===== src/rtl/vr_pkg.sv =====
`default_nettype none
// ============================================================================
//  Module      : vr_pkg
//  Description : Shared types and constants for the valid/ready pipe slice.
//  Revision    : 1.0 - initial release
// ============================================================================
package vr_pkg;

    // Upper bound on the number of cascaded slice stages.
    localparam int VR_MAX_DEPTH = 16;

    // Per-stage register style.
    typedef enum logic [1:0] {
        VR_MODE_FULL   = 2'd0,   // main + skid, registered ready
        VR_MODE_FWD    = 2'd1,   // main only, combinational ready
        VR_MODE_BYPASS = 2'd2    // plain wires
    } vr_mode_e;

    // Occupancy state of a FULL stage.
    typedef enum logic [1:0] {
        ST_EMPTY = 2'd0,
        ST_ONE   = 2'd1,
        ST_TWO   = 2'd2
    } vr_state_e;

endpackage
`default_nettype wire


===== src/rtl/vr_slice_stage.sv =====
`default_nettype none
// ============================================================================
//  Module      : vr_slice_stage
//  Description : One valid/ready register slice; FULL, FWD or BYPASS style.
//                Reports how many beats it currently holds (0..2).
//  Revision    : 1.0 - initial release
// ============================================================================
module vr_slice_stage
    import vr_pkg::*;
#(
    parameter int       WIDTH = 32,
    parameter vr_mode_e MODE  = VR_MODE_FULL
) (
    input  logic             clk,
    input  logic             rst_n,
    input  logic [WIDTH-1:0] data_in,
    input  logic             up_valid_in,
    output logic             up_ready_out,
    output logic [WIDTH-1:0] data_out,
    output logic             dn_valid_out,
    input  logic             dn_ready_in,
    output logic [1:0]       count
);

    generate
        if (MODE == VR_MODE_FULL) begin : g_full
            vr_state_e        r_state;
            vr_state_e        w_state_nxt;
            logic [WIDTH-1:0] r_main;
            logic [WIDTH-1:0] r_skid;
            logic [WIDTH-1:0] w_main_nxt;
            logic [WIDTH-1:0] w_skid_nxt;
            logic             r_ready;
            logic             w_in_fire;
            logic             w_out_fire;

            assign w_in_fire  = up_valid_in & r_ready;
            assign w_out_fire = (r_state != ST_EMPTY) & dn_ready_in;

            // Next state and register contents; vacated registers are zeroed.
            always_comb begin
                w_state_nxt = r_state;
                w_main_nxt  = r_main;
                w_skid_nxt  = r_skid;
                case (r_state)
                    ST_EMPTY: begin
                        if (w_in_fire) begin
                            w_state_nxt = ST_ONE;
                            w_main_nxt  = data_in;
                        end
                    end
                    ST_ONE: begin
                        if (w_in_fire && !w_out_fire) begin
                            w_state_nxt = ST_TWO;
                            w_skid_nxt  = data_in;
                        end else if (!w_in_fire && w_out_fire) begin
                            w_state_nxt = ST_EMPTY;
                            w_main_nxt  = '0;
                        end else if (w_in_fire && w_out_fire) begin
                            w_main_nxt  = data_in;
                        end
                    end
                    ST_TWO: begin
                        // Ready is low here, so only the output side can move.
                        if (w_out_fire) begin
                            w_state_nxt = ST_ONE;
                            w_main_nxt  = r_skid;
                            w_skid_nxt  = '0;
                        end
                    end
                    default: begin
                        w_state_nxt = ST_EMPTY;
                        w_main_nxt  = '0;
                        w_skid_nxt  = '0;
                    end
                endcase
            end

            // State/data registers; ready is registered from the next state so
            // it never depends combinationally on dn_ready_in.
            always_ff @(posedge clk or negedge rst_n) begin
                if (!rst_n) begin
                    r_state <= ST_EMPTY;
                    r_main  <= '0;
                    r_skid  <= '0;
                    r_ready <= 1'b0;
                end else begin
                    r_state <= w_state_nxt;
                    r_main  <= w_main_nxt;
                    r_skid  <= w_skid_nxt;
                    r_ready <= (w_state_nxt != ST_TWO);
                end
            end

            assign up_ready_out = r_ready;
            assign dn_valid_out = (r_state != ST_EMPTY);
            assign data_out     = r_main;
            assign count        = (r_state == ST_TWO) ? 2'd2 :
                                  (r_state == ST_ONE) ? 2'd1 : 2'd0;
        end else if (MODE == VR_MODE_FWD) begin : g_fwd
            logic             r_valid;
            logic [WIDTH-1:0] r_main;
            logic             w_ready;

            assign w_ready = !r_valid | dn_ready_in;

            // Single register: load on accept, clear when drained.
            always_ff @(posedge clk or negedge rst_n) begin
                if (!rst_n) begin
                    r_valid <= 1'b0;
                    r_main  <= '0;
                end else if (up_valid_in && w_ready) begin
                    r_valid <= 1'b1;
                    r_main  <= data_in;
                end else if (r_valid && dn_ready_in) begin
                    r_valid <= 1'b0;
                    r_main  <= '0;
                end
            end

            assign up_ready_out = w_ready;
            assign dn_valid_out = r_valid;
            assign data_out     = r_main;
            assign count        = {1'b0, r_valid};
        end else begin : g_bypass
            logic w_unused_clk_rst;

            assign w_unused_clk_rst = clk ^ rst_n;
            assign up_ready_out     = dn_ready_in;
            assign dn_valid_out     = up_valid_in;
            assign data_out         = data_in;
            assign count            = 2'd0;
        end
    endgenerate

endmodule
`default_nettype wire


===== src/rtl/vr_pipe_slice.sv =====
`default_nettype none
// ============================================================================
//  Module      : vr_pipe_slice
//  Description : DEPTH cascaded valid/ready slice stages with a running count
//                of beats held inside the block.
//  Revision    : 1.0 - initial release
// ============================================================================
module vr_pipe_slice
    import vr_pkg::*;
#(
    parameter int       WIDTH = 32,
    parameter int       DEPTH = 2,
    parameter vr_mode_e MODE  = VR_MODE_FULL
) (
    input  logic                           clk,
    input  logic                           rst_n,
    input  logic [WIDTH-1:0]               data_in,
    input  logic                           up_valid_in,
    output logic                           up_ready_out,
    output logic [WIDTH-1:0]               data_out,
    output logic                           dn_valid_out,
    input  logic                           dn_ready_in,
    output logic [$clog2(2*DEPTH+1)-1:0]   occupancy
);

    localparam int OCC_W = $clog2(2*DEPTH+1);

    // Each stage owns its link signals so the valid and ready chains stay
    // separate nets rather than bits of one shared vector.
    generate
        for (genvar g = 0; g < DEPTH; g++) begin : g_stage
            logic [WIDTH-1:0] w_din;
            logic [WIDTH-1:0] w_dout;
            logic             w_vin;
            logic             w_vout;
            logic             w_rin;
            logic             w_rdn;
            logic [1:0]       w_cnt;
            logic [OCC_W-1:0] w_acc;

            if (g == 0) begin : g_head
                assign w_din = data_in;
                assign w_vin = up_valid_in;
                assign w_acc = OCC_W'(w_cnt);
            end else begin : g_link
                assign w_din = g_stage[g-1].w_dout;
                assign w_vin = g_stage[g-1].w_vout;
                assign w_acc = g_stage[g-1].w_acc + OCC_W'(w_cnt);
            end

            if (g == DEPTH-1) begin : g_tail
                assign w_rdn = dn_ready_in;
            end else begin : g_mid
                assign w_rdn = g_stage[g+1].w_rin;
            end

            vr_slice_stage #(
                .WIDTH (WIDTH),
                .MODE  (MODE)
            ) u_stage (
                .clk          (clk),
                .rst_n        (rst_n),
                .data_in      (w_din),
                .up_valid_in  (w_vin),
                .up_ready_out (w_rin),
                .data_out     (w_dout),
                .dn_valid_out (w_vout),
                .dn_ready_in  (w_rdn),
                .count        (w_cnt)
            );
        end
    endgenerate

    assign up_ready_out = g_stage[0].w_rin;
    assign data_out     = g_stage[DEPTH-1].w_dout;
    assign dn_valid_out = g_stage[DEPTH-1].w_vout;
    assign occupancy    = g_stage[DEPTH-1].w_acc;

endmodule
`default_nettype wire

===== config.mk =====
export PLATFORM = ihp-sg13g2
export DESIGN_NAME = vr_pipe_slice
export DESIGN_NICKNAME = d
export VERILOG_FILES = /design/src/rtl/vr_pkg.sv /design/src/rtl/vr_slice_stage.sv /design/src/rtl/vr_pipe_slice.sv
export SDC_FILE = /design/constraint.sdc
export NUM_CORES = 1
export LEC_CHECK = 0
export ABC_CLOCK_PERIOD_IN_PS = 1000
export BUFFER_PORTS_ARGS = -buffer_cell sg13g2_buf_2
export CORE_MARGIN = 18
export CORE_UTILIZATION = 50
export CTS_CLUSTER_SIZE = 7
export DETAILED_ROUTE_END_ITERATION = 8
export HOLD_SLACK_MARGIN = 0.06
export PLACE_DENSITY = 0.86
export SKIP_LAST_GASP = 1
export SYNTH_ARGS = -nofsm -noshare
export SYNTH_HDL_FRONTEND = slang
export SYNTH_SLANG_ARGS = --single-unit

===== constraint.sdc =====
create_clock -name clk -period 1 [get_ports clk]
set_input_delay 0.05 -clock clk [delete_from_list [all_inputs] [get_ports clk]]
set_output_delay 0.05 -clock clk [all_outputs]
set_load 0.02 [all_outputs]

==> impl_metrics.tcl <==
set metrics [dict create \
    status "finished with violations" \
    violations "max-fanout violations, negative setup slack" \
    cts_max_level 5 \
    pwr-share-comb_pct 37.9 \
    syn_inst 622 \
    path_cells "buf_1, o21ai_1, o21ai_1, o21ai_1, buf_4, buf_16, a21o_1" \
    crit_fanout 8 \
    synth-seq-cells 134 \
    ir_drop_v 0.01790 \
    gp_congestion 0.4813 \
    ys_warn_count 1 \
    max_freq_mhz 750.4 \
    clock-sinks 134 \
    dpl.hpwl_um 17450 \
    internal_power_uw 21770 \
    drive_gt1_share_pct 31.26 \
    clk_latency_ns 0.39 \
    grt_use_total_pct 13.32 \
    cap_violations 0 \
    worst-setup-path-type "reg2reg" \
    utilization_pct 75.48 \
    synth_ff_type "dfrbpq_1" \
    grt_max_degree 17 \
    min_period_ns 1.333 \
    wl_metal2_um 18100 \
    port_buffers 72 \
    clockBufferDepth 3 \
    drt-wirelength-per-cell_um 42.10 \
    ios 73 \
    drc 0 \
    cp_data_required_time_ns 1.25 \
    vias 7138 \
    slew_violations 0 \
    clockPowerShare_pct 22.4 \
    placed_area_um2 12740 \
    tightest_slew_ns 0.2848 \
    die_y_um 185.6 \
    firstDrtPassIters 5 \
    start_util_pct 50.87 \
    min_path_type "in2async" \
    root_buffer "buf_8" \
    yosysSeqAreaShare_pct 58.65 \
    fill_cells 696 \
    metal4_length_um 6180 \
    p_sw_uw 9700 \
    crit_path_start "g_stage[0].u_stage.g_full.r_state[0]" \
    cpPeakStageDelay_ns 0.25 \
    routed.top_layer "Metal5" \
    syn_nets 658 \
    design_area_um2 16610 \
    drv_fanout 1 \
    path_common_cell "o21ai_1" \
    rows 39 \
    nNetsFinal 949 \
    power.leakage_uw 0.5556 \
    route.metal3.wl_um 14330 \
    routed_wl_um 38650 \
    slew_headroom_pct 88.64 \
    die_w_um 185.6 \
    synth_cell_types 28 \
    crit_slowest_cell "o21ai_1" \
    clk_pin_slew_ns 0.03 \
    setup_viol 136 \
    via_per_inst 7.776 \
    syn-cell-area_um2 11190 \
    final.setup.tns_ns -30.90 \
    grt_pass1_wl_um 51160 \
    numCtsBuffers 49 \
    reg2regPathDepth 7 \
    drt_iter0_markers 968 \
    power.density_nw_per_um2 1895 \
    fin_crit_sh_pct 133.3 \
    skew_ns 0.02071 \
    tritoncts "built" \
    start_kind "register" \
    worstPathArrival_ns 1.58 \
    area_growth_pct 48.38 \
    r2r_slack_ns -0.33 \
    grt_overflow 0 \
    tap_cells 0 \
    switching_share_pct 30.82 \
    coreArea_um2 22010 \
    die_area_um2 34460 \
    fin_ws_ns -0.3327 \
    reg2reg_to "g_stage[1].u_stage.g_full.r_skid[12]" \
    num_antenna_cells 0 \
    hold_violations 0 \
    endpoint_kind "register" \
    worstReg2RegStart "g_stage[0].u_stage.g_full.r_state[0]" \
    seq_power_share_pct 39.7 \
    holdWs_ns 0.08505 \
    ant_nets 0 \
    antenna_found_initial 0 \
    grt_pass1_vias 6591 \
    pre_cts_ws_ns -0.08479 \
    avgSynthCellArea_um2 18.00 \
    rsz0062_at_grt "yes" \
]
-- synthesized netlist by cell type, types with 2 or more instances --
master | n | share of area [%]
a21o_1 | 33 | 3.7
or2_1 | 3 | 0.24
buf_8 | 3 | 0.63
inv_1 | 4 | 0.19
xnor2_1 | 2 | 0.26
nand2b_1 | 5 | 0.41
dfrbpq_1 | 134 | 59
buf_2 | 36 | 2.9
o21ai_1 | 70 | 5.7
a22oi_1 | 65 | 6.3
nand3b_1 | 3 | 0.34
buf_4 | 7 | 0.91
and2_1 | 33 | 2.7
buf_1 | 9 | 0.58
nor2_1 | 35 | 2.3
a21oi_1 | 69 | 5.6
nand2_1 | 67 | 4.3
nor2b_1 | 34 | 2.8
-- metal layers --
layer	GRT usage, %	vias up
Metal5	0	-
Metal4	2.337	5
Metal3	17.52	788
Metal2	35.74	3471
Metal1	-	2874
-- layout by cell type (no fill, tap or decap), types with 51 or more instances in the layout --
master,instances
dfrbpq_1,129
nand2_1,51
buf_8,95
a21oi_1,56
buf_1,83
buf_2,98
o21ai_1,70
a22oi_1,65
-- registers in the layout, indices dropped and copies added, names as in the netlist --
register,cells
g_stage.u_stage.g_full.r_state,4
g_stage.u_stage.up_ready_out,2
g_stage.u_stage.g_full.r_skid,64
g_stage.u_stage.data_out,64
-- logic make-up (layout without fill, tap and decap cells) --
group | count (synthesis) | in the layout | synth area share (%)
compound gates | 239 | 239 | 21.57
xor+xnor | 2 | 2 | 0.2594
buf+inv | 60 | 356 | 5.641
flops | 134 | 134 | 58.65
mux | 1 | 1 | 0.1621
simple gates | 186 | 186 | 13.71
-- worst max-delay path by stage --
stage,cells past startpoint,to
final,7,g_stage[1].u_stage.g_full.r_skid[12]
after detailed placement,6,g_stage[1].u_stage.data_out[31]
after global placement,7,g_stage[0].u_stage.g_full.r_skid[17]
after CTS,7,occupancy[1]
after global routing,8,g_stage[0].u_stage.data_out[3]
after floorplan,6,g_stage[1].u_stage.g_full.r_skid[0]
-- power by group through the flow --
stage	logic (uW)	registers (uW)	clock network, uW
6_report	11900	12500	7050
5_1_grt	12400	12600	7250
4_1_cts	9720	12100	6770
3_5_place_dp	7480	12100	0
3_3_place_gp	7080	12000	0
2_1_floorplan	4240	12000	0
-- what timing repair did --
item	4_1_cts	5_1_grt
setup buffers	40	27
endpoints found under the setup margin	128	137
pin swaps	65	50
gates resized for setup	88	80
endpoints found under the hold margin	65	0
hold buffers	33	0
-- critical path: cells and delay by family, from the launching register on --
| family | cells | cell delay (ns) |
|---|---|---|
| buffers and inverters | 3 | 0.40 |
| DFF | 1 | 0.22 |
| AOI/OAI and AO/OA | 4 | 0.59 |
-- final cells by class --
type	count	area (um2)	area share [%]
repair buffers	296	4284	25.79
inverters	4	27.22	0.1638
clock inverters	6	32.66	0.1966
clock buffers	50	1511	9.099
multi-input cells	428	4182	25.18
flip-flops and latches	134	6574	39.57
-- metrics by stage --
stage               total power, uW  std cells
finish                        31480        918
floorplan                     16260        622
global route                  32300        918
CTS                           28610        897
detailed placement            19590        768
global placement              19070        768
No activity file was read; power rests on OpenSTA's default activity.
